## src/rtl/spad_feature_loader.sv

```systemverilog
// rtl/spad_feature_loader.sv - feature RAM to scratchpad line loader
//
// Purpose: on start, reads N feature rows (N = 5, 3 or 1 by mode) of
// row_words 128-bit words each from the feature RAM, and writes every word
// into the scratchpad, tagged with its line number, under group_full
// backpressure. Completion is signalled with a one-cycle done pulse.
//
// Ports:
//   clk, rst           clock, synchronous active-high reset
//   start              begin a load (accepted only in IDLE)
//   kn_size_mode       line-count select, latched at start
//   base_addr          RAM address of line 0 word 0, latched at start
//   row_words          words per line, latched at start
//   row_stride         RAM address distance between lines, latched at start
//   busy, done         load in progress / one-cycle completion pulse
//   ram_rd_en          RAM read strobe
//   ram_addr           RAM read address
//   ram_rd_data        RAM read data, valid one cycle after ram_rd_en
//   wr_mem_line        scratchpad target line of the current write
//   spad_data          scratchpad write data
//   wr_en              scratchpad write strobe
//   group_full         scratchpad full; blocks reads and writes
module spad_feature_loader #(
  parameter int         KERNEL_SIZE        = 5,
  parameter int         DATA_BUS_WIDTH     = 128,
  parameter int         ADDR_W             = 12,
  parameter logic [1:0] KERNEL_SIZE_5_MODE = 2'd0,
  parameter logic [1:0] KERNEL_SIZE_3_MODE = 2'd1,
  parameter logic [1:0] KERNEL_SIZE_1_MODE = 2'd2
) (
  input  logic                      clk,
  input  logic                      rst,
  input  logic                      start,
  input  logic [1:0]                kn_size_mode,
  input  logic [ADDR_W-1:0]         base_addr,
  input  logic [7:0]                row_words,
  input  logic [ADDR_W-1:0]         row_stride,
  output logic                      busy,
  output logic                      done,
  output logic                      ram_rd_en,
  output logic [ADDR_W-1:0]         ram_addr,
  input  logic [DATA_BUS_WIDTH-1:0] ram_rd_data,
  output logic [3:0]                wr_mem_line,
  output logic [DATA_BUS_WIDTH-1:0] spad_data,
  output logic                      wr_en,
  input  logic                      group_full
);

  typedef enum logic [1:0] {
    S_IDLE,
    S_ISSUE,
    S_DRAIN,
    S_DONE
  } state_t;

  state_t state_q, state_d;

  // Latched load configuration
  logic [3:0]        n_lines_q, n_lines_d;
  logic [7:0]        row_words_q, row_words_d;
  logic [ADDR_W-1:0] stride_q, stride_d;

  // Issue position; line_addr_q holds base + line*stride
  logic [ADDR_W-1:0] line_addr_q, line_addr_d;
  logic [3:0]        line_q, line_d;
  logic [7:0]        word_q, word_d;

  // One read in flight (issued last cycle) and its line tag
  logic              inflight_q, inflight_d;
  logic [3:0]        inflight_tag_q, inflight_tag_d;

  // Two-entry holding FIFO between RAM return and scratchpad write
  logic [DATA_BUS_WIDTH-1:0] hold_data_q [2];
  logic [DATA_BUS_WIDTH-1:0] hold_data_d [2];
  logic [3:0]                hold_tag_q [2];
  logic [3:0]                hold_tag_d [2];
  logic                      hold_wr_ptr_q, hold_wr_ptr_d;
  logic                      hold_rd_ptr_q, hold_rd_ptr_d;
  logic [1:0]                hold_cnt_q, hold_cnt_d;

  logic       hold_empty;
  logic       push;
  logic       pop;
  logic       last_word;
  logic       last_line;
  logic [2:0] occ_eff;

  always_comb begin
    state_d        = state_q;
    n_lines_d      = n_lines_q;
    row_words_d    = row_words_q;
    stride_d       = stride_q;
    line_addr_d    = line_addr_q;
    line_d         = line_q;
    word_d         = word_q;
    hold_data_d    = hold_data_q;
    hold_tag_d     = hold_tag_q;
    hold_wr_ptr_d  = hold_wr_ptr_q;
    hold_rd_ptr_d  = hold_rd_ptr_q;

    hold_empty = (hold_cnt_q == 2'd0);
    wr_en      = !hold_empty && !group_full;
    pop        = wr_en;
    push       = inflight_q;

    // Occupancy the buffer will have once this cycle's pop and the in-flight
    // word have settled; counting the pop keeps reads streaming at one per
    // cycle while still bounding outstanding words to two.
    occ_eff   = 3'(hold_cnt_q) + 3'(inflight_q) - 3'(pop);
    ram_rd_en = (state_q == S_ISSUE) && !group_full && (occ_eff < 3'd2);
    ram_addr  = (state_q == S_ISSUE) ? (line_addr_q + ADDR_W'(word_q)) : '0;

    wr_mem_line = hold_empty ? 4'd0 : hold_tag_q[hold_rd_ptr_q];
    spad_data   = hold_empty ? '0   : hold_data_q[hold_rd_ptr_q];

    busy = (state_q == S_ISSUE) || (state_q == S_DRAIN);
    done = (state_q == S_DONE);

    last_word = (word_q == row_words_q - 8'd1);
    last_line = (line_q == n_lines_q - 4'd1);

    inflight_d     = ram_rd_en;
    inflight_tag_d = line_q;

    if (push) begin
      hold_data_d[hold_wr_ptr_q] = ram_rd_data;
      hold_tag_d[hold_wr_ptr_q]  = inflight_tag_q;
      hold_wr_ptr_d              = ~hold_wr_ptr_q;
    end
    if (pop) begin
      hold_rd_ptr_d = ~hold_rd_ptr_q;
    end
    hold_cnt_d = hold_cnt_q + 2'(push) - 2'(pop);

    case (state_q)
      S_IDLE: begin
        if (start) begin
          if (kn_size_mode == KERNEL_SIZE_3_MODE) begin
            n_lines_d = 4'd3;
          end else if (kn_size_mode == KERNEL_SIZE_1_MODE) begin
            n_lines_d = 4'd1;
          end else if (kn_size_mode == KERNEL_SIZE_5_MODE) begin
            n_lines_d = 4'(KERNEL_SIZE);
          end else begin
            n_lines_d = 4'(KERNEL_SIZE);
          end
          row_words_d = row_words;
          stride_d    = row_stride;
          line_addr_d = base_addr;
          line_d      = 4'd0;
          word_d      = 8'd0;
          // An empty load passes through DRAIN (already empty) so busy is
          // shown for one cycle before the done pulse.
          state_d     = (row_words == 8'd0) ? S_DRAIN : S_ISSUE;
        end
      end
      S_ISSUE: begin
        if (ram_rd_en) begin
          if (last_word) begin
            word_d      = 8'd0;
            line_d      = line_q + 4'd1;
            line_addr_d = line_addr_q + stride_q;
            if (last_line) begin
              state_d = S_DRAIN;
            end
          end else begin
            word_d = word_q + 8'd1;
          end
        end
      end
      S_DRAIN: begin
        // Leave as the final word is written so done follows it directly.
        if (!inflight_q && ((hold_cnt_q == 2'd0) || ((hold_cnt_q == 2'd1) && pop))) begin
          state_d = S_DONE;
        end
      end
      S_DONE: begin
        state_d = S_IDLE;
      end
      default: begin
        state_d = S_IDLE;
      end
    endcase
  end

  always_ff @(posedge clk) begin
    if (rst) begin
      state_q        <= S_IDLE;
      n_lines_q      <= 4'd0;
      row_words_q    <= 8'd0;
      stride_q       <= '0;
      line_addr_q    <= '0;
      line_q         <= 4'd0;
      word_q         <= 8'd0;
      inflight_q     <= 1'b0;
      inflight_tag_q <= 4'd0;
      hold_wr_ptr_q  <= 1'b0;
      hold_rd_ptr_q  <= 1'b0;
      hold_cnt_q     <= 2'd0;
    end else begin
      state_q        <= state_d;
      n_lines_q      <= n_lines_d;
      row_words_q    <= row_words_d;
      stride_q       <= stride_d;
      line_addr_q    <= line_addr_d;
      line_q         <= line_d;
      word_q         <= word_d;
      inflight_q     <= inflight_d;
      inflight_tag_q <= inflight_tag_d;
      hold_wr_ptr_q  <= hold_wr_ptr_d;
      hold_rd_ptr_q  <= hold_rd_ptr_d;
      hold_cnt_q     <= hold_cnt_d;
    end
  end

  // Payload storage needs no reset: outputs are masked while the FIFO is empty.
  always_ff @(posedge clk) begin
    hold_data_q <= hold_data_d;
    hold_tag_q  <= hold_tag_d;
  end

endmodule
```

## config.mk

```make
export PLATFORM = ihp-sg13g2
export DESIGN_NAME = spad_feature_loader
export DESIGN_NICKNAME = d
export VERILOG_FILES = /design/src/rtl/spad_feature_loader.sv
export SDC_FILE = /design/constraint.sdc
export NUM_CORES = 1
export LEC_CHECK = 0
export BUFFER_PORTS_ARGS = -buffer_cell sg13g2_buf_2
export CAP_MARGIN = 20
export CORE_MARGIN = 24
export CORE_UTILIZATION = 60
export DETAILED_ROUTE_END_ITERATION = 7
export GPL_TIMING_DRIVEN = 0
export PLACE_DENSITY = 0.95
export SYNTH_ARGS = -nofsm -noshare
export SYNTH_HDL_FRONTEND = slang
export SYNTH_SLANG_ARGS = --single-unit
```

## constraint.sdc

```tcl
create_clock -name clk -period 3.7 [get_ports clk]
set_clock_uncertainty 0.2 [all_clocks]
set_input_delay 0.185 -clock clk [delete_from_list [all_inputs] [get_ports clk]]
set_output_delay 0.185 -clock clk [all_outputs]
set_load 0.02 [all_outputs]
```

* Yosys cells after proc, flatten, opt, wreduce, memory -nomap -nowiden
Cells that the tools add are included.
** Storage, ports and cells
- Flip-flop bits (word level) :: 323
- Input port bits :: 166
- Output and inout port bits :: 148
- Logic and storage cells :: 102
** Cells by class
- Add/sub/neg operators :: 10
- $lt $le $gt $ge :: 4
- Eq/ne operators :: 13
- Multiplexer cells :: 36
- Bitwise logic cells :: 4
- Reductions and logical operators :: 19
** Operators with widths (number)
- 128-bit 2-to-1 mux :: 5
- 256-bit bitwise mux :: 1
- 128-bit demux with 1-bit select :: 1
- 12-bit 2-to-1 mux :: 4
- 4-bit 2-to-1 mux :: 8
- 8-bit 2-to-1 mux :: 3
- 12-bit one-hot mux with 2 select lines :: 1
- 8-bit one-hot mux with 2 select lines :: 1
- 12-bit adder :: 1
- 12-bit by 8-bit adder with 12-bit output :: 1
- 2-bit 2-to-1 mux :: 6
- 8-bit by 1-bit adder with 8-bit output, second input constant :: 1
- 8-bit bitwise mux :: 1
- 8-bit equality test :: 1
- 8-bit zero test :: 1
- 2-bit inequality test, second input constant :: 4
- 2-bit one-hot mux with 4 select lines :: 1
- 4-bit one-hot mux with 2 select lines :: 1
- 8-bit by 1-bit subtractor with 8-bit output, second input constant :: 1
- 2-bit by 1-bit equality test with 1-bit output, second input constant :: 3
- 2-bit equality test, second input constant :: 3
- 1-bit logical AND :: 6
- 3-bit 2-to-1 mux :: 2
- 5-bit AND reduction :: 1
- 21 further kinds :: 28

* Depth between registers and ports, before layout
Gate-level depths: netlist of run 1.
- Word-level depth :: 8
- Gate-level depth with buffers :: 14
- Mapped depth without buffers :: 9

* Worst setup path before layout of run 1
OpenSTA, ideal clock, no wires.
- Path kind :: register -> register
- Start point :: reg row_words_q[0]
- End point :: reg line_q[2] (netlist: inflight_tag_d[2])
- Setup time :: 0.126 ns
- Data arrival time :: 1.513 ns
- Required time :: 3.374 ns
- Setup slack :: 1.861 ns
- Cell stages (with the launch flop) :: 13
- Path buffers :: 4
- Period minus slack after synthesis :: 1.839 ns
- Path through :: dfrbpq_1 -> buf_8 -> or4_1 -> buf_4 -> nor3_1 -> mux2_1 -> or4_1 -> buf_2 -> a21oi_2 -> buf_8 -> nand3_1 -> xor2_1 -> nor3_2
** On the way
- Word-level cells in the longest chain between the ends :: 4
** Ends and longest elaborated chain
- from (decl) :: RTL line 60 : logic [7:0] row_words_q, row_words_d;
- from (signal assigned) :: RTL line 203 : row_words_q <= row_words_d;
- 8-bit by 1-bit subtractor with 8-bit output :: RTL line 119 : last_word = (word_q == row_words_q - 8'd1);
- 8-bit equality test :: RTL line 119
- 2-bit inequality test (no line)
- 4-bit AND reduction (no line)
- to (signal assigned) :: RTL line 206 : line_q <= line_d;
- to (decl) :: RTL line 65 : logic [3:0] line_q, line_d;
Every way passes these cells.
A chain may end at the register's enable or synchronous reset.

* Final worst setup path of run 1
- Start point :: reg row_words_q[0]
- End point :: reg line_addr_q[6]
** On the way
- Word-level cells in the longest chain between the ends :: 4
** Ends and longest elaborated chain
- 8-bit by 1-bit subtractor with 8-bit output :: RTL line 119
- 8-bit equality test :: RTL line 119
- 2-bit inequality test (no line)
- 4-bit AND reduction (no line)
- to (signal assigned) :: RTL line 205 : line_addr_q <= line_addr_d;
- to (decl) :: RTL line 64 : logic [ADDR_W-1:0] line_addr_q, line_addr_d;
Every way passes these cells.

==> results of run 1 <==
-- logic make-up after synthesis --
family	Yosys count
simple gates	524
flops	322
mux	269
compound gates	251
buf+inv	153
xor+xnor	44
other cells	1
-- sequential cells by signal, summed over array words and instances (netlist names) --
name / flops
hold_data_q: 256
line_addr_q: 12
stride_q: 12
hold_tag_q: 8
row_words_q: 8
word_q: 8
inflight_tag_d: 4
inflight_tag_q: 4
n_lines_q: 3
hold_cnt_q: 2
state_q: 2
hold_rd_ptr_q: 1
hold_wr_ptr_q: 1
inflight_q: 1
-- cell usage after synthesis (2+ instances only) --
library cell,number
mux2_1,269
xnor2_1,30
and4_1,3
nand2b_1,146
nor2_1,60
a22oi_1,10
buf_4,8
a221oi_1,5
nand3b_1,3
a21oi_2,2
nor2b_1,10
or4_1,4
or3_1,5
inv_1,20
xor2_1,14
a21o_1,12
nand2_1,214
buf_8,4
nor3_1,21
o21ai_1,33
nor4_1,8
nand2_2,2
buf_1,101
and2_1,11
nand3_1,16
a21oi_1,189
dfrbpq_1,322
buf_2,18
or2_1,8
nand4_1,10
-- final timing paths --
check / from / endpoint / cells past startpoint
max: row_words_q[0]$_SDFFE_PP0P_ / line_addr_q[6]$_SDFFE_PP0P_ / 14
min: base_addr[11] / line_addr_q[11]$_SDFFE_PP0P_ / 4
max reg2reg: row_words_q[0]$_SDFFE_PP0P_ / line_addr_q[6]$_SDFFE_PP0P_ / 14
min reg2reg: hold_data_q[187]$_DFFE_PP_ / hold_data_q[187]$_DFFE_PP_ / 1
-- worst max-delay path, stage by stage, from the launching register on --
cell and delay (ns):
dfrbpq_1 0.18, buf_8 0.09, or4_1 0.21, buf_4 0.10, nor3_1 0.15, mux2_1 0.20, or4_1 0.16, buf_2 0.11
a21oi_2 0.14, buf_8 0.11, buf_1 0.20, buf_8 0.14, buf_1 0.18, o21ai_1 0.10, a21oi_1 0.10
-- power breakdown --
part / internal [mW] / switching [mW]
Combinational: 1.20 / 1.18
Sequential: 6.23 / 0.470
Clock: 2.09 / 1.10
Total: 9.53 / 2.76
-- stage by stage --
stage / hold WS, ns / power, mW / worst slack, ns / utilization [%]
after floorplan: 0.0839 / 8.09 / 1.86 / -
after global placement: 0.0956 / 8.55 / 1.73 / 72.5
after detailed placement: 0.103 / 8.78 / 1.26 / 73.9
after CTS: 0.00924 / 12.1 / 1.24 / 84.6
after global routing: 0.0476 / 12.6 / 1.08 / 84.6
final: 0.0631 / 12.3 / 1.17 / 84.6
-- layout make-up --
type                    instances  area (um^2)
flip-flops and latches        322        15800
fillers                      1443         7320
clock buffers                  58         2430
tie cells                     322         2340
inverters                      21          116
plain buffers                 132         1150
multi-input cells            1088        12300
repair buffers                568         6170
-- metal layers --
metal   vias to the layer above  part of all wire, %  GRT usage, %
Metal1                     7137                    -             -
Metal3                      944                   37          19.0
Metal5                        -                0.082             0
Metal2                     7444                   53          40.5
Metal4                       16                  9.9          2.57
-- what timing repair did --
item / 4_1_cts / 5_1_grt
gates resized for setup: 0 / 0
setup buffers: 0 / 0
hold endpoints to repair: 290 / 1
hold buffers: 163 / 1
==> impl_metrics.csv, run 1 <==
group,metric,value,unit
global_route,track_usage,14.9,%
floorplan,die_y,269,um
drt,drt_iter0_drc,1622,
floorplan,fp-row-count,57,
global_route,grt_start_max_net_pins,9,
critical_path,worstPathArrival,2.50,ns
yosys,syn_inst,1564,
outcome,status,"finished, final reports clean",
sta,drv_fanout,0,
clocking,clkTransAtPathRegs,0.03,ns
yosys,yosys.area.top_type_share,53.8,%
sta,slew_headroom,88.3,%
yosys,yosys.area_share.simple,14.9,%
place,placed_cells,2289,
yosys,synth_comb_area_leader,"multiplexers",
sta,rsz0062_at_grt,"no",
sta,finalSetupTns,0,ns
yosys,ys.flop_type,"dfrbpq_1",
critical_path,worst_setup_path_end_kind,"flip-flop",
sta,max_freq,0.396,GHz
critical_path,critPathLaunchType,"flip-flop",
final_layout,final_cell_mix,"buf_2 (329), dfrbpq_1 (322), tiehi (322)",
yosys,ys_seq_elements,322,
drt,metal2_length,45.0,mm
drt,totalWireLength,84.6,mm
run,cap_violations,0,
yosys,yosysWarnings,1,
drt,wl_metal4,8.40,mm
drt,detail-route-antenna-nets,0,
sta,finalCriticalPeriod,2.53,ns
floorplan,dieArea,72400,um^2
clocking,clock_latency,0.33,ns
place,dpl_cell_area,35100,um^2
clocking,htreeDepth,3,
floorplan,tapCellCount,0,
drt,num_vias,15500,
yosys,muxShareOfSynthArea,16.6,%
yosys,synth_cell_types,36,
global_route,gr-total-overflow,0,
sta,report.final.slew_viol_count,0,
yosys,synthTopCellsByArea,"dfrbpq_1 (54%), mux2_1 (17%), a21oi_1 (5.8%)",
critical_path,required,3.68,ns
power,ir_drop,12.3,mV
critical_path,setup.worst_path.class,"flip-flop to flip-flop",
sta,hold_viol_final,0,
power,pwr_density_cell,305,nW/um^2
yosys,syn_area_per_cell,18.7,um^2
critical_path,r2r_setup_slack,1.17,ns
floorplan,coreArea,47600,um^2
global_route,grt_pass1_vias,15300,
final_layout,instances_no_fill,2511,
power,cellLeakagePower,846,nW
final_layout,antenna_cells,0,
final_layout,final_common_cell,"buf_2",
sta,period_share,68.3,%
yosys,yosysSeqAreaShare,53.8,%
global_route,antenna_found_initial,0,
final_layout,fin_area,40300,um^2
place,numPortBuffers,311,
final_layout,syn2layout_area_growth,37.3,%
floorplan,ios,314,
floorplan,die_width,269,um
floorplan,start_util,61.6,%
place,routabilityCongestion,0.593,
drt,drcViolationCount,0,
yosys,syn_area,29300,um^2
critical_path,crit_fanout,8,
sta,worst_slew_pin_slew,0.294,ns
yosys,synth-compound-area-share,8.11,%
sta,setup_violations,0,
yosys,synth_top_area_cell,"dfrbpq_1",
place,hpwl,56.4,mm
clocking,cts_buffers,50,
worst_hold_path,hold_class,"input pin to flip-flop",
final_layout,final_nets,2671,
drt,drt_pass1_iterations,5,
clocking,cts_root_buf,"buf_8",
drt,wl_per_cell,33.7,um
clocking,clock_sinks,322,
drt,routed-wl-metal3,31.1,mm
drt,avgViaCountPerCell,6.19,
clocking,cts_tree,"built",
global_route,grt_pass1_wl,123,mm
yosys,synth_xor_area_share,2.18,%
clocking,clock_path_buffers,3,
final_layout,drive_above_1_share,16.2,%
No activity file was read; power rests on OpenSTA's default activity.
==> run 2: changes to the inputs <==
Settings changed: ABC_AREA set to 1, CORE_UTILIZATION 60 to 51, PLACE_DENSITY 0.95 to 0.88.
Clock period 3.7 ns to 2.3 ns, I/O delays scaled along.
==> run 2 against run 1 <==
The flow now finishes with violations (setup timing). Register-to-register slack lost 1.1 ns. Synthesized area shrank 2.4%. Die area grew 12%. Clock power grew 60%. Clock-buffer cell count unchanged. Combinational power up 69%.
==> impl_metrics.csv, run 2 <==
group,metric,value,unit
yosys,synth_most_common_cell,"nand2_1",
clocking,clock_path_buffers,3,
critical_path,critPathLaunchType,"flip-flop",
global_route,track_usage,13.8,%
place,dp_slack,-0.183,ns
sta,report.final.slew_viol_count,0,
final_layout,final_cell_mix,"nand2_1 (602), tiehi (322), dfrbpq_1 (321)",
yosys,yosysSeqAreaShare,55.1,%
place,routabilityCongestion,0.590,
floorplan,die_y,285,um
yosys,synth_top_area_cell,"dfrbpq_1",
clocking,htreeDepth,3,
clocking,cts_buffers,50,
power,pwr_density_cell,514,nW/um^2
run,cap_violations,0,
power,ir_drop,21.6,mV
critical_path,crit_chain,"buf_8 > xor2_1 > nand2_2 > buf_1 > buf_1 > buf_1 > buf_1 > buf_1 > buf_1 > buf_1 > buf_1 > buf_1 > buf_1 > buf_1 > buf_1 > buf_1 > buf_1 > buf_1 > nor2b_2 > buf_8",
global_route,grt_start_max_net_pins,9,
final_layout,final_util,72.4,%
floorplan,start_util,51.6,%
yosys,synthTopCellsByArea,"dfrbpq_1 (55%), nand2_1 (15%), o21ai_1 (9.9%)",
critical_path,crit_top_cell,"buf_1",
yosys,synth_common_cells,"nand2_1 (602), dfrbpq_1 (322), o21ai_1 (313)",
yosys,yosys.area.top_type_share,55.1,%
final_layout,drive_above_1_share,14.6,%
sta,worst_hold_slack,0.0880,ns
clocking,cts_tree,"built",
clocking,cts_root_buf,"buf_8",
floorplan,die_width,285,um
yosys,syn_area,28600,um^2
final_layout,largest-register,"hold_data_q",
floorplan,fp-row-count,62,
clocking,clkTransAtPathRegs,0.03,ns
floorplan,coreArea,55500,um^2
sta,slew_headroom,85.1,%
final_layout,reg.largest.list,"hold_data_q: 256 flops, line_addr_q: 12 flops, stride_q: 12 flops",
critical_path,crit_family,"buffers and inverters",
drt,avgViaCountPerCell,5.96,
power,p_sw_share,24.9,%
sta,setup_ws,-0.0757,ns
outcome,status,"finished, violations left",
power,power.share.sequential,55.5,%
sta,hold_viol_final,0,
power,switchingPower,5.13,mW
global_route,antenna_found_initial,0,
critical_path,path_buf_inv,17,
final_layout,antenna_cells,0,
yosys,synth_cell_types,29,
final_layout,fin_area,40100,um^2
final_layout,final_common_cell,"nand2_1",
sta,period_share,103,%
floorplan,tapCellCount,0,
drt,detail-route-antenna-nets,0,
yosys,yosysWarnings,1,
yosys,ys_seq_elements,322,
drt,wl_per_cell,30.1,um
sta,finalSetupTns,-0.151,ns
sta,worst_slew_pin_slew,0.372,ns
power,intPower,15.5,mW
drt,drcViolationCount,0,
critical_path,max_stage_delay,0.18,ns
global_route,gr-total-overflow,0,
sta,drv_fanout,0,
sta,finalCriticalPeriod,2.38,ns
drt,num_vias,17600,
power,cellLeakagePower,1310,nW
global_route,grt_pass1_wl,128,mm
sta,setup_violations,5,
critical_path,setup.worst_path.class,"flip-flop to output pin",
place,hpwl,59.7,mm
yosys,syn_area_per_cell,14.8,um^2
critical_path,cpMaxStageDelayCell,"dfrbpq_1",
drt,routed-wl-metal3,34.3,mm
critical_path,worst_setup_path_end_kind,"output pin",
outcome,violations,"setup timing",
global_route,grt_pass1_vias,16500,
critical_path,crit_fanout,4,
floorplan,ios,314,
drt,wl_metal4,9.23,mm
place,dpl_cell_area,34600,um^2
final_layout,n_fill_cell,2275,
drt,drt_iter0_drc,1676,
final_layout,largest_reg_flops,256,
place,numPortBuffers,312,
power,pwr-share-clk,24.9,%
drt,drt_pass1_iterations,5,
critical_path,worstPathArrival,2.06,ns
final_layout,syn2layout_area_growth,40.2,%
drt,routed.top_layer,"Metal5",
drt,totalWireLength,88.6,mm
critical_path,required,1.99,ns
yosys,ys.flop_type,"dfrbpq_1",
power,p_comb_share,19.6,%
worst_hold_path,hold_class,"flip-flop to flip-flop",
sta,rsz0062_at_grt,"yes",
yosys,syn_inst,1934,
final_layout,final_nets,3105,
sta,max_freq,0.421,GHz
clocking,clock_sinks,322,
drt,metal2_length,44.7,mm
clocking,clock_latency,0.32,ns
floorplan,dieArea,81200,um^2
[run 2: cell families after synthesis]
logic type      Yosys count  synth area share, %
simple gates            746                 20.0
compound gates          501                 15.9
buf+inv                 336                 7.52
flops                   322                 55.1
xor+xnor                 28                 1.42
other cells               1               0.0254
[run 2: metal layers]
layer	GRT usage, %	vias to the layer above
Metal5	0.0508	-
Metal4	1.80	34
Metal3	18.8	1264
Metal2	36.4	8154
Metal1	-	8110
[run 2: worst paths after layout]
kind	startpoint	endpoint	slack [ns]	depth (start not counted)
min reg2reg	hold_data_q[6]$_DFFE_PP_	hold_data_q[6]$_DFFE_PP_	0.09	2
min	hold_data_q[6]$_DFFE_PP_	hold_data_q[6]$_DFFE_PP_	0.09	2
max	word_q[1]$_SDFFE_PP0P_	ram_addr[1]	-0.08	20
max reg2reg	state_q[0]$_SDFFE_PP0P_	n_lines_q[2]$_SDFFE_PP0P_	0.10	10
[run 2: area by class of cell]
type / count / area (um^2) / share of cell area (%)
Buffer: 125 / 991 / 2.47
Clock buffer: 58 / 2430 / 6.07
Multi-Input combinational cell: 1275 / 10700 / 26.7
Sequential cell: 322 / 15800 / 39.3
Timing Repair Buffer: 633 / 6730 / 16.8
Tie cell: 322 / 2340 / 5.82
Inverter: 210 / 1160 / 2.88
[run 2: tightest hold or removal path, delay by kind of cell, from the launching register on]
| kind | cells | cell delay, ns |
|---|---|---|
| DFF | 1 | 0.17 |
| and+or+nand+nor | 1 | 0.04 |
| AOI/OAI and AO/OA | 1 | 0.04 |
[run 2: what timing repair did]
| action | in CTS | in global routing |
|---|---|---|
| gates resized for setup | 9 | 13 |
| setup buffers | 4 | 37 |
| hold endpoints to repair | 301 | 0 |
| hold buffers | 166 | 0 |
| endpoints found under the setup margin | 83 | 42 |
| pin swaps | 1 | 6 |
[run 2: metrics by stage]
stage          instances  power [mW]
2_1_floorplan       2255        13.6
5_1_grt             2945        21.4
3_3_place_gp        2567        14.5
4_1_cts             2909        20.2
6_report            2945        20.6
3_5_place_dp        2682        14.9
[run 2: power groups by stage]
stage | logic, mW | registers (mW) | clock network (mW)
4_1_cts | 3.78 | 11.4 | 5.09
3_5_place_dp | 3.52 | 11.4 | 0
5_1_grt | 4.45 | 11.6 | 5.31
6_report | 4.05 | 11.5 | 5.13
2_1_floorplan | 2.42 | 11.2 | 0
3_3_place_gp | 3.19 | 11.3 | 0
